$ cat src/rtl/mips_ctrl_pkg.sv
// Shared definitions for the multicycle MIPS main control FSM.
// Holds opcode/func constants, the 3-bit alu_op codes (shared with the
// ALU control decoder), state encodings, mux encodings and the control
// vector struct produced by the output decoder.
package mips_ctrl_pkg;

  // Opcodes (IR[31:26])
  localparam logic [5:0] OP_RTYPE = 6'b000000;
  localparam logic [5:0] OP_J     = 6'b000010;
  localparam logic [5:0] OP_BEQ   = 6'b000100;
  localparam logic [5:0] OP_BNE   = 6'b000101;
  localparam logic [5:0] OP_ADDI  = 6'b001000;
  localparam logic [5:0] OP_SLTI  = 6'b001010;
  localparam logic [5:0] OP_LW    = 6'b100011;
  localparam logic [5:0] OP_SW    = 6'b101011;

  // Function field (IR[5:0]) for jr
  localparam logic [5:0] FUNC_JR  = 6'b001000;

  // alu_op codes consumed by the ALU control decoder
  localparam logic [2:0] ALU_OP_MEM   = 3'b000;
  localparam logic [2:0] ALU_OP_BEQ   = 3'b001;
  localparam logic [2:0] ALU_OP_ARITH = 3'b010;
  localparam logic [2:0] ALU_OP_SLTI  = 3'b011;
  localparam logic [2:0] ALU_OP_BNE   = 3'b100;

  // alu_src_b encodings
  localparam logic [1:0] SRC_B_REG     = 2'b00;
  localparam logic [1:0] SRC_B_FOUR    = 2'b01;
  localparam logic [1:0] SRC_B_IMM     = 2'b10;
  localparam logic [1:0] SRC_B_IMM_SH2 = 2'b11;

  // pc_source encodings
  localparam logic [1:0] PC_SRC_ALU    = 2'b00;
  localparam logic [1:0] PC_SRC_ALUOUT = 2'b01;
  localparam logic [1:0] PC_SRC_JUMP   = 2'b10;

  // FSM states; encodings 14-15 are unused and recover to FETCH
  typedef enum logic [3:0] {
    S_FETCH    = 4'd0,
    S_DECODE   = 4'd1,
    S_MEM_ADDR = 4'd2,
    S_MEM_RD   = 4'd3,
    S_MEM_WB   = 4'd4,
    S_MEM_WR   = 4'd5,
    S_R_EXEC   = 4'd6,
    S_R_WB     = 4'd7,
    S_BRANCH   = 4'd8,
    S_JUMP     = 4'd9,
    S_I_EXEC   = 4'd10,
    S_I_WB     = 4'd11,
    S_JR       = 4'd12,
    S_TRAP     = 4'd13
  } state_t;

  // Datapath control vector (pc_en is derived from it in the top)
  typedef struct packed {
    logic       pc_write;
    logic       pc_write_cond;
    logic       i_or_d;
    logic       mem_read;
    logic       mem_write;
    logic       ir_write;
    logic       mem_to_reg;
    logic       reg_dst;
    logic       reg_write;
    logic       alu_src_a;
    logic [1:0] alu_src_b;
    logic [2:0] alu_op;
    logic [1:0] pc_source;
  } ctrl_t;

endpackage

$ cat src/rtl/mips_ctrl_outdec.sv
// Output decoder for the multicycle MIPS control FSM.
// Purely combinational: maps the current state (plus the latched opcode
// for branch/immediate flavours and mem_ready for the FETCH handshake)
// onto the datapath control vector.
//   state     : current FSM state
//   op_q      : opcode latched in DECODE
//   mem_ready : memory completes the access this cycle
//   ctrl      : control vector (all fields 0 unless listed for the state)
module mips_ctrl_outdec
  import mips_ctrl_pkg::*;
(
  input  state_t     state,
  input  logic [5:0] op_q,
  input  logic       mem_ready,
  output ctrl_t      ctrl
);

  always_comb begin
    ctrl        = '0;
    ctrl.alu_op = ALU_OP_MEM;
    case (state)
      S_FETCH: begin
        // PC+4 is computed every FETCH cycle but only committed, together
        // with the IR load, once memory returns the instruction.
        ctrl.mem_read  = 1'b1;
        ctrl.alu_src_b = SRC_B_FOUR;
        ctrl.pc_source = PC_SRC_ALU;
        ctrl.ir_write  = mem_ready;
        ctrl.pc_write  = mem_ready;
      end
      S_DECODE: begin
        // Speculatively compute the branch target into ALUOut.
        ctrl.alu_src_b = SRC_B_IMM_SH2;
      end
      S_MEM_ADDR: begin
        ctrl.alu_src_a = 1'b1;
        ctrl.alu_src_b = SRC_B_IMM;
      end
      S_MEM_RD: begin
        ctrl.mem_read = 1'b1;
        ctrl.i_or_d   = 1'b1;
      end
      S_MEM_WB: begin
        ctrl.reg_write  = 1'b1;
        ctrl.mem_to_reg = 1'b1;
      end
      S_MEM_WR: begin
        ctrl.mem_write = 1'b1;
        ctrl.i_or_d    = 1'b1;
      end
      S_R_EXEC: begin
        ctrl.alu_src_a = 1'b1;
        ctrl.alu_src_b = SRC_B_REG;
        ctrl.alu_op    = ALU_OP_ARITH;
      end
      S_R_WB: begin
        ctrl.reg_write = 1'b1;
        ctrl.reg_dst   = 1'b1;
      end
      S_BRANCH: begin
        ctrl.alu_src_a     = 1'b1;
        ctrl.alu_src_b     = SRC_B_REG;
        ctrl.alu_op        = (op_q == OP_BNE) ? ALU_OP_BNE : ALU_OP_BEQ;
        ctrl.pc_write_cond = 1'b1;
        ctrl.pc_source     = PC_SRC_ALUOUT;
      end
      S_JUMP: begin
        ctrl.pc_write  = 1'b1;
        ctrl.pc_source = PC_SRC_JUMP;
      end
      S_I_EXEC: begin
        ctrl.alu_src_a = 1'b1;
        ctrl.alu_src_b = SRC_B_IMM;
        ctrl.alu_op    = (op_q == OP_SLTI) ? ALU_OP_SLTI : ALU_OP_MEM;
      end
      S_I_WB: begin
        ctrl.reg_write = 1'b1;
      end
      S_JR: begin
        // rs + rt with rt=$0 passes rs straight through to the PC.
        ctrl.alu_src_a = 1'b1;
        ctrl.alu_src_b = SRC_B_REG;
        ctrl.alu_op    = ALU_OP_ARITH;
        ctrl.pc_source = PC_SRC_ALU;
        ctrl.pc_write  = 1'b1;
      end
      default: ;  // TRAP and unused encodings: everything idle
    endcase
  end

endmodule

$ cat src/rtl/mips_multicycle_ctrl.sv
// Main control FSM of the multicycle MIPS core.
// Sequences fetch/decode/execute/memory/writeback, stalls on mem_ready,
// and traps (sticky illegal flag) on unsupported opcodes.
// Handshake: a memory access started by FETCH, MEM_RD or MEM_WR keeps its
// strobe asserted every cycle until the cycle in which mem_ready=1; that
// cycle completes the access and the FSM leaves the state at the next edge.
// Ports:
//   clk, rst_n            : clock, synchronous active-low reset
//   opcode, func, zero    : instruction fields and ALU zero flag
//   mem_ready             : memory access completes this cycle
//   pc_write..pc_source   : datapath controls (all 0 while rst_n=0)
//   illegal               : sticky unsupported-opcode flag
//   state_o               : current state for debug
module mips_multicycle_ctrl
  import mips_ctrl_pkg::*;
#(
  parameter int STATE_W = 4
) (
  input  logic               clk,
  input  logic               rst_n,
  input  logic [5:0]         opcode,
  input  logic [5:0]         func,
  input  logic               zero,
  input  logic               mem_ready,
  output logic               pc_write,
  output logic               pc_write_cond,
  output logic               pc_en,
  output logic               i_or_d,
  output logic               mem_read,
  output logic               mem_write,
  output logic               ir_write,
  output logic               mem_to_reg,
  output logic               reg_dst,
  output logic               reg_write,
  output logic               alu_src_a,
  output logic [1:0]         alu_src_b,
  output logic [2:0]         alu_op,
  output logic [1:0]         pc_source,
  output logic               illegal,
  output logic [STATE_W-1:0] state_o
);

  state_t     state;
  logic [5:0] op_q;
  logic       illegal_q;
  ctrl_t      ctrl;

  always_ff @(posedge clk) begin
    if (!rst_n) begin
      state     <= S_FETCH;
      op_q      <= '0;
      illegal_q <= 1'b0;
    end else begin
      case (state)
        S_FETCH:    if (mem_ready) state <= S_DECODE;
        S_DECODE: begin
          op_q <= opcode;
          case (opcode)
            OP_LW, OP_SW:    state <= S_MEM_ADDR;
            OP_RTYPE:        state <= (func == FUNC_JR) ? S_JR : S_R_EXEC;
            OP_BEQ, OP_BNE:  state <= S_BRANCH;
            OP_ADDI, OP_SLTI: state <= S_I_EXEC;
            OP_J:            state <= S_JUMP;
            default:         state <= S_TRAP;
          endcase
        end
        S_MEM_ADDR: state <= (op_q == OP_LW) ? S_MEM_RD : S_MEM_WR;
        S_MEM_RD:   if (mem_ready) state <= S_MEM_WB;
        S_MEM_WR:   if (mem_ready) state <= S_FETCH;
        S_R_EXEC:   state <= S_R_WB;
        S_I_EXEC:   state <= S_I_WB;
        S_MEM_WB, S_R_WB, S_I_WB, S_BRANCH, S_JUMP, S_JR:
                    state <= S_FETCH;
        S_TRAP:     illegal_q <= 1'b1;  // absorbing until reset
        default:    state <= S_FETCH;
      endcase
    end
  end

  mips_ctrl_outdec u_outdec (
    .state     (state),
    .op_q      (op_q),
    .mem_ready (mem_ready),
    .ctrl      (ctrl)
  );

  // Outputs are held at 0 while reset is asserted so an abandoned
  // instruction cannot fire a write strobe in the reset cycle.
  assign pc_write      = rst_n & ctrl.pc_write;
  assign pc_write_cond = rst_n & ctrl.pc_write_cond;
  assign pc_en         = rst_n & (ctrl.pc_write | (ctrl.pc_write_cond & zero));
  assign i_or_d        = rst_n & ctrl.i_or_d;
  assign mem_read      = rst_n & ctrl.mem_read;
  assign mem_write     = rst_n & ctrl.mem_write;
  assign ir_write      = rst_n & ctrl.ir_write;
  assign mem_to_reg    = rst_n & ctrl.mem_to_reg;
  assign reg_dst       = rst_n & ctrl.reg_dst;
  assign reg_write     = rst_n & ctrl.reg_write;
  assign alu_src_a     = rst_n & ctrl.alu_src_a;
  assign alu_src_b     = rst_n ? ctrl.alu_src_b : 2'b00;
  assign alu_op        = rst_n ? ctrl.alu_op    : 3'b000;
  assign pc_source     = rst_n ? ctrl.pc_source : 2'b00;
  assign illegal       = rst_n & illegal_q;
  assign state_o       = STATE_W'(state);

endmodule
$ cat config.mk
export PLATFORM = asap7
export DESIGN_NAME = mips_multicycle_ctrl
export DESIGN_NICKNAME = d
export VERILOG_FILES = /design/src/rtl/mips_ctrl_pkg.sv /design/src/rtl/mips_ctrl_outdec.sv /design/src/rtl/mips_multicycle_ctrl.sv
export SDC_FILE = /design/constraint.sdc
export NUM_CORES = 1
export LEC_CHECK = 0
export BUFFER_PORTS_ARGS = -buffer_cell BUFx2_ASAP7_75t_R
export CORE_ASPECT_RATIO = 1.75
export CORE_MARGIN = 1
export CORE_UTILIZATION = 35
export CORNER = WC
export DETAILED_ROUTE_END_ITERATION = 7
export PLACE_DENSITY = 0.64
export SLEW_MARGIN = 20
export SYNTH_ARGS = -nofsm -noshare
export SYNTH_HDL_FRONTEND = slang
export SYNTH_HIERARCHICAL = 1
export SYNTH_MINIMUM_KEEP_SIZE = 0
export SYNTH_SLANG_ARGS = --single-unit
$ cat constraint.sdc
# times in ps, capacitances in fF
create_clock -name clk -period 380 [get_ports clk]
set_input_delay 76 -clock clk [delete_from_list [all_inputs] [get_ports clk]]
set_output_delay 76 -clock clk [all_outputs]
set_load 10 [all_outputs]
==> impl_metrics.csv, run 1 <==
group,metric,value,unit
outcome,status,"complete, but fails checks",
outcome,violations,"negative setup slack",
detailed_routing,vias_per_cell,5.16,
cts,htreeDepth,1,
cts,clk_latency,61,ps
final_layout,utilization,0.610,
final_layout,multiInputGateArea,13.1,um2
timing,skew,5.25,ps
floorplan,design.die.area,86.0,um2
synth,synth_area_per_cell,0.101,um2
synth,synth_top_area_cell,"DFFHQNx1",
timing,period_share,1.24,
worst_setup_path,crit_fanout,3,
place,dp.cells,304,
detailed_routing,post_drt_wl_per_cell,1.37,um
timing,finalSetupViolations,19,
synth,syn_inst,180,
timing,period_needed,472,ps
detailed_routing,num_vias,1625,
flow_run,drv_cap,0,
floorplan,die_y,11.5,um
hold_path,hold_class,"input pin to flip-flop",
synth,synth_area_leaders,"DFFHQNx1, AND2x2, AO21x1",
place,numPortBuffers,38,
detailed_routing,ant_nets,0,
synth,synthesis.area,18.2,um2
cts,clk_pin_slew_worst_paths,36,ps
global_route,grt_max_degree,18,
synth,synth_most_common_cell,"INVx1",
place,gp_congestion,0.523,
cts,cts_sinks,11,
worst_setup_path,path_class,"flip-flop to output port",
timing,holdWs,65.5,ps
power_and_ir_drop,ir_drop,7.25,mV
final_layout,ff_latch_area,3.22,um2
cts,numCtsBuffers,3,
synth,synth_warnings,33,
cts,clockBufferDepth,2,
synth,ys.flop_type,"DFFHQNx1",
worst_setup_path,cp-end-kind,"output port",
cts,ctsRootBufferMaster,"BUFx2",
timing,worstMarginPinSlew,82.7,ps
cts,tritoncts,"built",
synth,ys_ff_latch,11,
final_layout,num_antenna_cells,0,
final_layout,fillers,289,
synth,synth_common_cells,"INVx1, AND2x2, AO21x1",
detailed_routing,drc,0,
synth,synth_fp_nets,196,
final_layout,nets,262,
worst_setup_path,start_kind,"flip-flop",
timing,rsz0062_at_grt,"yes",
floorplan,coreArea,51.0,um2
global_route,grt_pass1_vias,1703,
floorplan,ioPinCount,39,
power_and_ir_drop,power_density,13800,mW/mm2
final_layout,area_growth,70.9,%
timing,fin_ws,-92.2,ps
cts,hold_buffers,0,
floorplan,die_w,7.45,um
timing,max_clock_freq,2.12,GHz
final_layout,layout-drive-gt1-share,0.616,
synth,synthDistinctLibCells,34,
synth,synth_sequential_area_ratio,0.176,
worst_setup_path,worst_ep_required_time,304,ps
floorplan,rows,35,
synth,async_reset_ff_frac,0,
detailed_routing,drtPass1Iterations,3,
synth,yosys.area.top_type_share,0.176,
timing,relSlewSlack,0.741,
detailed_routing,drtIter0Drc,20,
final_layout,fin_cells,315,
power_and_ir_drop,p_leak,619,nW
worst_setup_path,worst_ep_arrival_time,396,ps
place,dp_hpwl,349,um
timing,slew_viol_final,0,
global_route,grt_overflow,0,
timing,hold_violations,0,
detailed_routing,wirelength,431,um
global_route,grt_usage,0.0648,
floorplan,start_util,0.357,
global_route,grt_pass1_wl,746,um
-- power by group --
part           switching, mW  internal [mW]  total (mW)
combinational          0.163          0.184       0.348
sequential           0.00790         0.0475      0.0554
clock                0.00962         0.0149      0.0245
-- sequential cells by signal, indices dropped and copies added, names as in the netlist --
name and cells:
state_o 4, op_q 6, illegal_q 1
-- stage by stage --
| stage | area (um2) | power (mW) | setup slack (ps) | TNS, ps |
|---|---|---|---|---|
| after global routing | 31.1 | 0.443 | -102 | -1534 |
| after floorplan | 19.9 | 0.298 | -107 | -328 |
| after CTS | 30.3 | 0.418 | -90.8 | -1268 |
| after global placement | 25.5 | 0.337 | -37.9 | -440 |
| final | 31.1 | 0.428 | -92.2 | -1254 |
| after detailed placement | 25.5 | 0.338 | -39.9 | -458 |
-- repair_timing --
action,4_1_cts,5_1_grt
setup endpoints to repair,24,29
setup buffers,6,1
gates resized for setup,98,14
pin swaps,8,4
-- cell usage in the layout, fill, tap and decap left out, types with 2 or more instances in the layout --
| master | instances |
|---|---|
| AND2x2 | 9 |
| AND2x4 | 16 |
| AND3x1 | 9 |
| AND4x1 | 4 |
| AO21x1 | 15 |
| AO21x2 | 2 |
| AO32x1 | 2 |
| BUFx12f | 19 |
| BUFx2 | 42 |
| BUFx3 | 9 |
| BUFx6f | 14 |
| DFFHQNx1 | 10 |
| INVx1 | 23 |
| INVx4 | 2 |
| INVx5 | 2 |
| NAND2x1 | 7 |
| NOR2x1 | 6 |
| NOR2x2 | 2 |
| OA211x2 | 8 |
| OA21x2 | 4 |
| OAI21x1 | 3 |
| OR2x2 | 5 |
| OR3x1 | 7 |
| OR4x1 | 3 |
| XOR2x2 | 5 |
-- logic make-up after synthesis --
| group | count (synthesis) | synth area share |
|---|---|---|
| xor+xnor | 5 | 0.0440 |
| fa+ha+maj | 1 | 0.00721 |
| flops | 11 | 0.176 |
| buf+inv | 50 | 0.172 |
| compound gates | 36 | 0.203 |
| simple gates | 77 | 0.397 |
-- area by class of cell --
type,instances,area share
multi-input combinational,119,0.421
timing repair buffer,81,0.343
inverter,30,0.0534
sequential,11,0.104
tap,70,0.0656
clock buffer,4,0.0136
-- routing by layer --
metal	track usage	routed length, um
M6	0	0
M2	0.107	128
M5	0.0183	12
M7	0	0
M3	0.163	260
M4	0.0183	28
-- path summary, 6_finish.rpt --
path                                              start                      to  slack [ps]  cells after the start
worst min-delay path                          opcode[0]    op_q[0]$_SDFFE_PN0P_          65                      2
worst max-delay path            state_o[1]$_SDFFE_PN0P_                   pc_en         -92                      7
worst min register to register   illegal_q$_SDFFE_PN0P_  illegal_q$_SDFFE_PN0P_         100                      2
worst max register to register  state_o[3]$_SDFFE_PN0P_    op_q[0]$_SDFFE_PN0P_           5                      6
-- critical path: stages (launching register included) --
cell	delay [ps]
DFFHQNx2	108
INVx8	17
OR2x2	38
OR3x2	63
INVx4	17
AND2x4	28
AO21x2	31
BUFx6f	33
(Power assumes the default switching activity.)
==> inputs of run 2 (changes only) <==
--- a/config.mk
+++ b/config.mk
@@ -6,12 +6,11 @@
 export NUM_CORES = 1
 export LEC_CHECK = 0
 export BUFFER_PORTS_ARGS = -buffer_cell BUFx2_ASAP7_75t_R
-export CORE_ASPECT_RATIO = 1.75
-export CORE_MARGIN = 1
+export CORE_MARGIN = 1.5
 export CORE_UTILIZATION = 35
 export CORNER = WC
 export DETAILED_ROUTE_END_ITERATION = 7
-export PLACE_DENSITY = 0.64
+export PLACE_DENSITY = 0.62
 export SLEW_MARGIN = 20
 export SYNTH_ARGS = -nofsm -noshare
 export SYNTH_HDL_FRONTEND = slang
==> constraint.sdc (replaced) <==
# times in ps, capacitances in fF
create_clock -name clk -period 560 [get_ports clk]
set_input_delay 112 -clock clk [delete_from_list [all_inputs] [get_ports clk]]
set_output_delay 112 -clock clk [all_outputs]
set_load 10 [all_outputs]
==> run 2 against run 1 <==
Compared with the run above:
- the flow now finishes without violations
- sequential power down 32%
- power down 50%
- clock skew down 0.31 ps
- wire length down 15%
- critical path type unchanged
- cell count down 17%
- highest routed layer unchanged
==> impl_metrics.csv, run 2 (synthesis gave the netlist of run 1 again) <==
group,metric,value,unit
floorplan,coreArea,50.4,um2
cts,tritoncts,"built",
detailed_routing,drtIter0Drc,29,
timing,period_needed,545,ps
place,placed_area,21.2,um2
power_and_ir_drop,power_density,9770,mW/mm2
detailed_routing,drtPass1Iterations,2,
power_and_ir_drop,ir_drop,1.96,mV
final_layout,area_growth,20.2,%
final_layout,layout_commonest_cell,"BUFx2",
worst_setup_path,cp_slowest_stage_delay,93,ps
detailed_routing,post_drt_wl_per_cell,1.40,um
final_layout,nets,226,
worst_setup_path,crit_chain,"INVx3 -> OR2x2 -> OR3x2 -> INVx4 -> AND2x2 -> AO21x2 -> BUFx2",
worst_setup_path,cp.buffers_inverters,3,
timing,slew_viol_final,0,
timing,worstMarginPinSlew,145,ps
cts,hold_buffers,0,
floorplan,die_w,10.2,um
worst_setup_path,start_kind,"flip-flop",
timing,tns,0,ps
place,gp_congestion,0.507,
final_layout,largest-register,"op_q",
flow_run,drv_cap,0,
outcome,status,"complete, no violations",
final_layout,largest_reg_flops,6,
worst_setup_path,crit_fanout,15,
timing,hold_violations,0,
worst_setup_path,cp-end-kind,"output port",
global_route,grt_overflow,0,
detailed_routing,num_vias,1488,
worst_setup_path,crit_family,"simple AND/OR/NAND/NOR gates",
final_layout,most-common-layout-cells,"BUFx2, INVx1, AND2x2",
final_layout,layout-drive-gt1-share,0.526,
cts,clk_pin_slew_worst_paths,37,ps
floorplan,start_util,0.361,
final_layout,fillers,296,
cts,cts_sinks,11,
cts,numCtsBuffers,3,
floorplan,design.die.area,104,um2
detailed_routing,wirelength,365,um
cts,htreeDepth,1,
worst_setup_path,worst_ep_required_time,448,ps
floorplan,rows,26,
timing,relSlewSlack,0.546,
place,numPortBuffers,38,
worst_setup_path,worst_ep_arrival_time,433,ps
global_route,grt_pass1_wl,588,um
floorplan,die_y,10.2,um
timing,finalSetupViolations,0,
timing,max_clock_freq,1.84,GHz
place,dp_hpwl,292,um
global_route,grt_usage,0.0428,
cts,ctsRootBufferMaster,"BUFx2",
detailed_routing,ant_nets,0,
timing,skew,4.94,ps
detailed_routing,drc,0,
worst_setup_path,critPathSlowestCell,"DFFHQNx1",
final_layout,num_antenna_cells,0,
timing,period_share,0.973,
global_route,grt_max_degree,31,
timing,rsz0062_at_grt,"no",
cts,clk_latency,61,ps
worst_setup_path,path_class,"flip-flop to output port",
detailed_routing,vias_per_cell,5.70,
hold_path,hold_class,"input pin to flip-flop",
global_route,grt_pass1_vias,1387,
floorplan,ioPinCount,39,
power_and_ir_drop,p_leak,298,nW
cts,clockBufferDepth,2,
final_layout,design_area,21.9,um2
run 2: final cells by class:
| class | instances | area [um2] | share of cell area |
|---|---|---|---|
| Clock buffer | 4 | 0.423 | 0.0193 |
| Inverter | 30 | 1.55 | 0.0706 |
| Multi-Input combinational cell | 119 | 11.9 | 0.543 |
| Sequential cell | 11 | 3.22 | 0.147 |
| Tap cell | 52 | 1.52 | 0.0693 |
| Timing Repair Buffer | 45 | 3.30 | 0.151 |
run 2: worst paths after layout:
check	slack [ps]	cells past startpoint	start	endpoint
max	15	7	state_o[2]$_SDFFE_PN0P_	pc_en
min	101	2	opcode[0]	op_q[0]$_SDFFE_PN0P_
max reg2reg	144	6	state_o[1]$_SDFFE_PN0P_	state_o[3]$_SDFFE_PN0P_
min reg2reg	102	2	illegal_q$_SDFFE_PN0P_	illegal_q$_SDFFE_PN0P_
run 2: routing by layer:
layer  track usage  wire length [um]  vias to the layer above
M1               -                 -                      644
M2          0.0955               165                      771
M3          0.0801               159                       58
M4          0.0151                24                       15
M5          0.0182                16                        0
M6               0                 0                        0
M7               0                 0                        -
run 2: worst reg2reg max path: cells and delay by family, from the launching register on:
| kind | cells | stage delay (ps) |
|---|---|---|
| flops | 1 | 108 |
| buf+inv | 3 | 113 |
| simple gates | 2 | 140 |
| compound gates | 1 | 38 |
run 2: stage by stage:
stage / utilization / power [mW] / setup WS, ps / std cells / hold WS (ps)
after floorplan: - / 0.190 / 3.27 / 180 / 98.7
after global placement: 0.420 / 0.196 / 55.6 / 254 / 101
after detailed placement: 0.420 / 0.196 / 52.5 / 254 / 103
after CTS: 0.431 / 0.213 / 7.86 / 259 / 100
after global routing: 0.434 / 0.222 / 4.26 / 261 / 98.9
final: 0.434 / 0.214 / 15.1 / 261 / 101
run 2: timing repair:
action,in CTS,in global routing
endpoints found under the setup margin,2,2
gates cloned,0,0
setup buffers,1,2
resized for setup,1,2
run 2: where the power goes:
part	internal, mW	total (mW)	switching [mW]	leakage (nW)
registers	0.0322	0.0377	0.00543	30.8
clock network	0.0101	0.0169	0.00675	7.07
logic	0.0673	0.159	0.0918	260
total	0.110	0.214	0.104	298
==> inputs of run 3 (changes only) <==
--- a/config.mk
+++ b/config.mk
@@ -9,6 +9,7 @@
 export CORE_MARGIN = 1.5
 export CORE_UTILIZATION = 35
 export CORNER = WC
+export CTS_BUF_LIST = BUFx2_ASAP7_75t_R BUFx4_ASAP7_75t_R BUFx8_ASAP7_75t_R
 export DETAILED_ROUTE_END_ITERATION = 7
 export PLACE_DENSITY = 0.62
 export SLEW_MARGIN = 20
==> constraint.sdc (replaced) <==
# times in ps, capacitances in fF
create_clock -name clk -period 560 [get_ports clk]
set_input_delay 84 -clock clk [delete_from_list [all_inputs] [get_ports clk]]
set_output_delay 84 -clock clk [all_outputs]
set_load 10 [all_outputs]
==> run 3 against run 2 <==
Compared with the run above:
- worst setup slack gained 5.6 ps
- die area is the same
- first-iteration DRC count shrank 55%
- sequential power is essentially flat
- sequential share of layout area grew 0.34 points
- final area shrank 2.3%
- critical path depth is the same
- highest routed layer unchanged
- cell count shrank 1.5%
- worst hold slack lost 28 ps
- largest power group unchanged
- register-to-register slack gained 12 ps
==> impl_metrics.csv, run 3 (synthesis gave the netlist of run 1 again) <==
group,metric,value,unit
final_layout,largest-register,"op_q",
cts,hold_buffers,0,
global_route,grt_usage,0.0421,
timing,skew,5.13,ps
final_layout,layout_commonest_cell,"BUFx2",
detailed_routing,highest_layer,"M5",
worst_setup_path,crit_fanout,20,
floorplan,rows,26,
timing,hold_violations,0,
power_and_ir_drop,power_density,9590,mW/mm2
cts,clockBufferDepth,2,
worst_setup_path,start_kind,"flip-flop",
final_layout,fillers,317,
final_layout,nets,222,
cts,ctsRootBufferMaster,"BUFx2",
timing,slew_viol_final,0,
floorplan,die_y,10.2,um
detailed_routing,vias_per_cell,5.60,
global_route,grt_max_degree,31,
timing,tns,0,ps
global_route,grt_pass1_vias,1368,
place,gp_congestion,0.499,
place,numPortBuffers,38,
power_and_ir_drop,p_leak,285,nW
detailed_routing,drt-m2-wl,151,um
detailed_routing,drc,0,
flow_run,drv_cap,0,
timing,holdWs,73.1,ps
detailed_routing,dr_wl_m4,29,um
detailed_routing,post_drt_wl_per_cell,1.38,um
worst_setup_path,cp-end-kind,"output port",
timing,period_share,0.963,
floorplan,coreArea,50.4,um2
outcome,status,"complete, no violations",
floorplan,start_util,0.361,
floorplan,ioPinCount,39,
detailed_routing,num_vias,1439,
place,pre_cts_ws,71.2,ps
detailed_routing,ant_nets,0,
timing,period_needed,539,ps
timing,max_clock_freq,1.85,GHz
detailed_routing,m3RoutedLength,157,um
global_route,grt_pass1_wl,566,um
final_layout,largest_reg_flops,6,
final_layout,num_antenna_cells,0,
place,dp_hpwl,292,um
cts,htreeDepth,1,
global_route,grt_overflow,0,
cts,tritoncts,"built",
timing,worstMarginPinSlew,145,ps
detailed_routing,drtPass1Iterations,3,
cts,postCtsSetupBuffers,0,
timing,relSlewSlack,0.545,
cts,numCtsBuffers,3,
floorplan,die_w,10.2,um
final_layout,most-common-layout-cells,"BUFx2, INVx1, AND2x2",
detailed_routing,wirelength,355,um
cts,clk_latency,61,ps
cts,cts_resized,1,
timing,rsz0062_at_grt,"no",
place,dp.cells,253,
worst_setup_path,path_class,"flip-flop to output port",
detailed_routing,drtIter0Drc,13,
final_layout,fin_cells,257,
worst_setup_path,worst_ep_required_time,476,ps
final_layout,area_growth,17.5,%
timing,finalSetupViolations,0,
final_layout,layout-drive-gt1-share,0.517,
worst_setup_path,worst_ep_arrival_time,455,ps
floorplan,design.die.area,104,um2
cts,clk_pin_slew_worst_paths,37,ps
cts,cts_sinks,11,
power_and_ir_drop,ir_drop,1.50,mV
timing,fin_ws,20.8,ps
hold_path,hold_class,"input pin to flip-flop",
==> run 3: worst max-delay path: stages (launching register included) <==
cell and delay, ps:
DFFHQNx2 118, INVx8 33, OR2x2 44, OR3x2 64, INVx4 15, AND2x2 30, AO21x2 30, BUFx2 56
==> run 3: path summary, 6_finish.rpt <==
check | startpoint | to | slack, ps | cells after the start
worst max-delay path | state_o[1]$_SDFFE_PN0P_ | pc_en | 21 | 7
worst min-delay path | opcode[0] | op_q[0]$_SDFFE_PN0P_ | 73 | 2
worst max register to register | state_o[3]$_SDFFE_PN0P_ | state_o[3]$_SDFFE_PN0P_ | 156 | 6
worst min register to register | illegal_q$_SDFFE_PN0P_ | illegal_q$_SDFFE_PN0P_ | 102 | 2
==> run 3: power breakdown <==
group	leakage, nW	internal [mW]	switching (mW)	total, mW
clock	3.54	0.00464	0.00659	0.0112
sequential	30.8	0.0322	0.00526	0.0375
combinational	251	0.0656	0.0905	0.156
==> run 3: area by class of cell <==
type / instances / area, um2 / share of cell area
Multi-Input combinational cell: 119 / 11.9 / 0.556
Clock inverter: 1 / 0.0583 / 0.00273
Clock buffer: 3 / 0.219 / 0.0102
Timing Repair Buffer: 41 / 2.99 / 0.140
Inverter: 30 / 1.50 / 0.0702
Tap cell: 52 / 1.52 / 0.0709
Sequential cell: 11 / 3.22 / 0.151
==> run 3: through the flow <==
stage                     instance area [um2]  utilization  total power, mW
after global routing                     21.4        0.424            0.214
final                                    21.4        0.424            0.205
after global placement                   21.1        0.418            0.196
after floorplan                          18.3            -            0.189
after CTS                                21.4        0.424            0.206
after detailed placement                 21.1        0.418            0.196
==> run 3: routing by layer <==
metal,global-route usage,vias to the layer above
M1,-,636
M2,0.0859,739
M3,0.0807,50
M4,0.0187,14
M5,0.0206,0
M6,0,0
M7,0,-
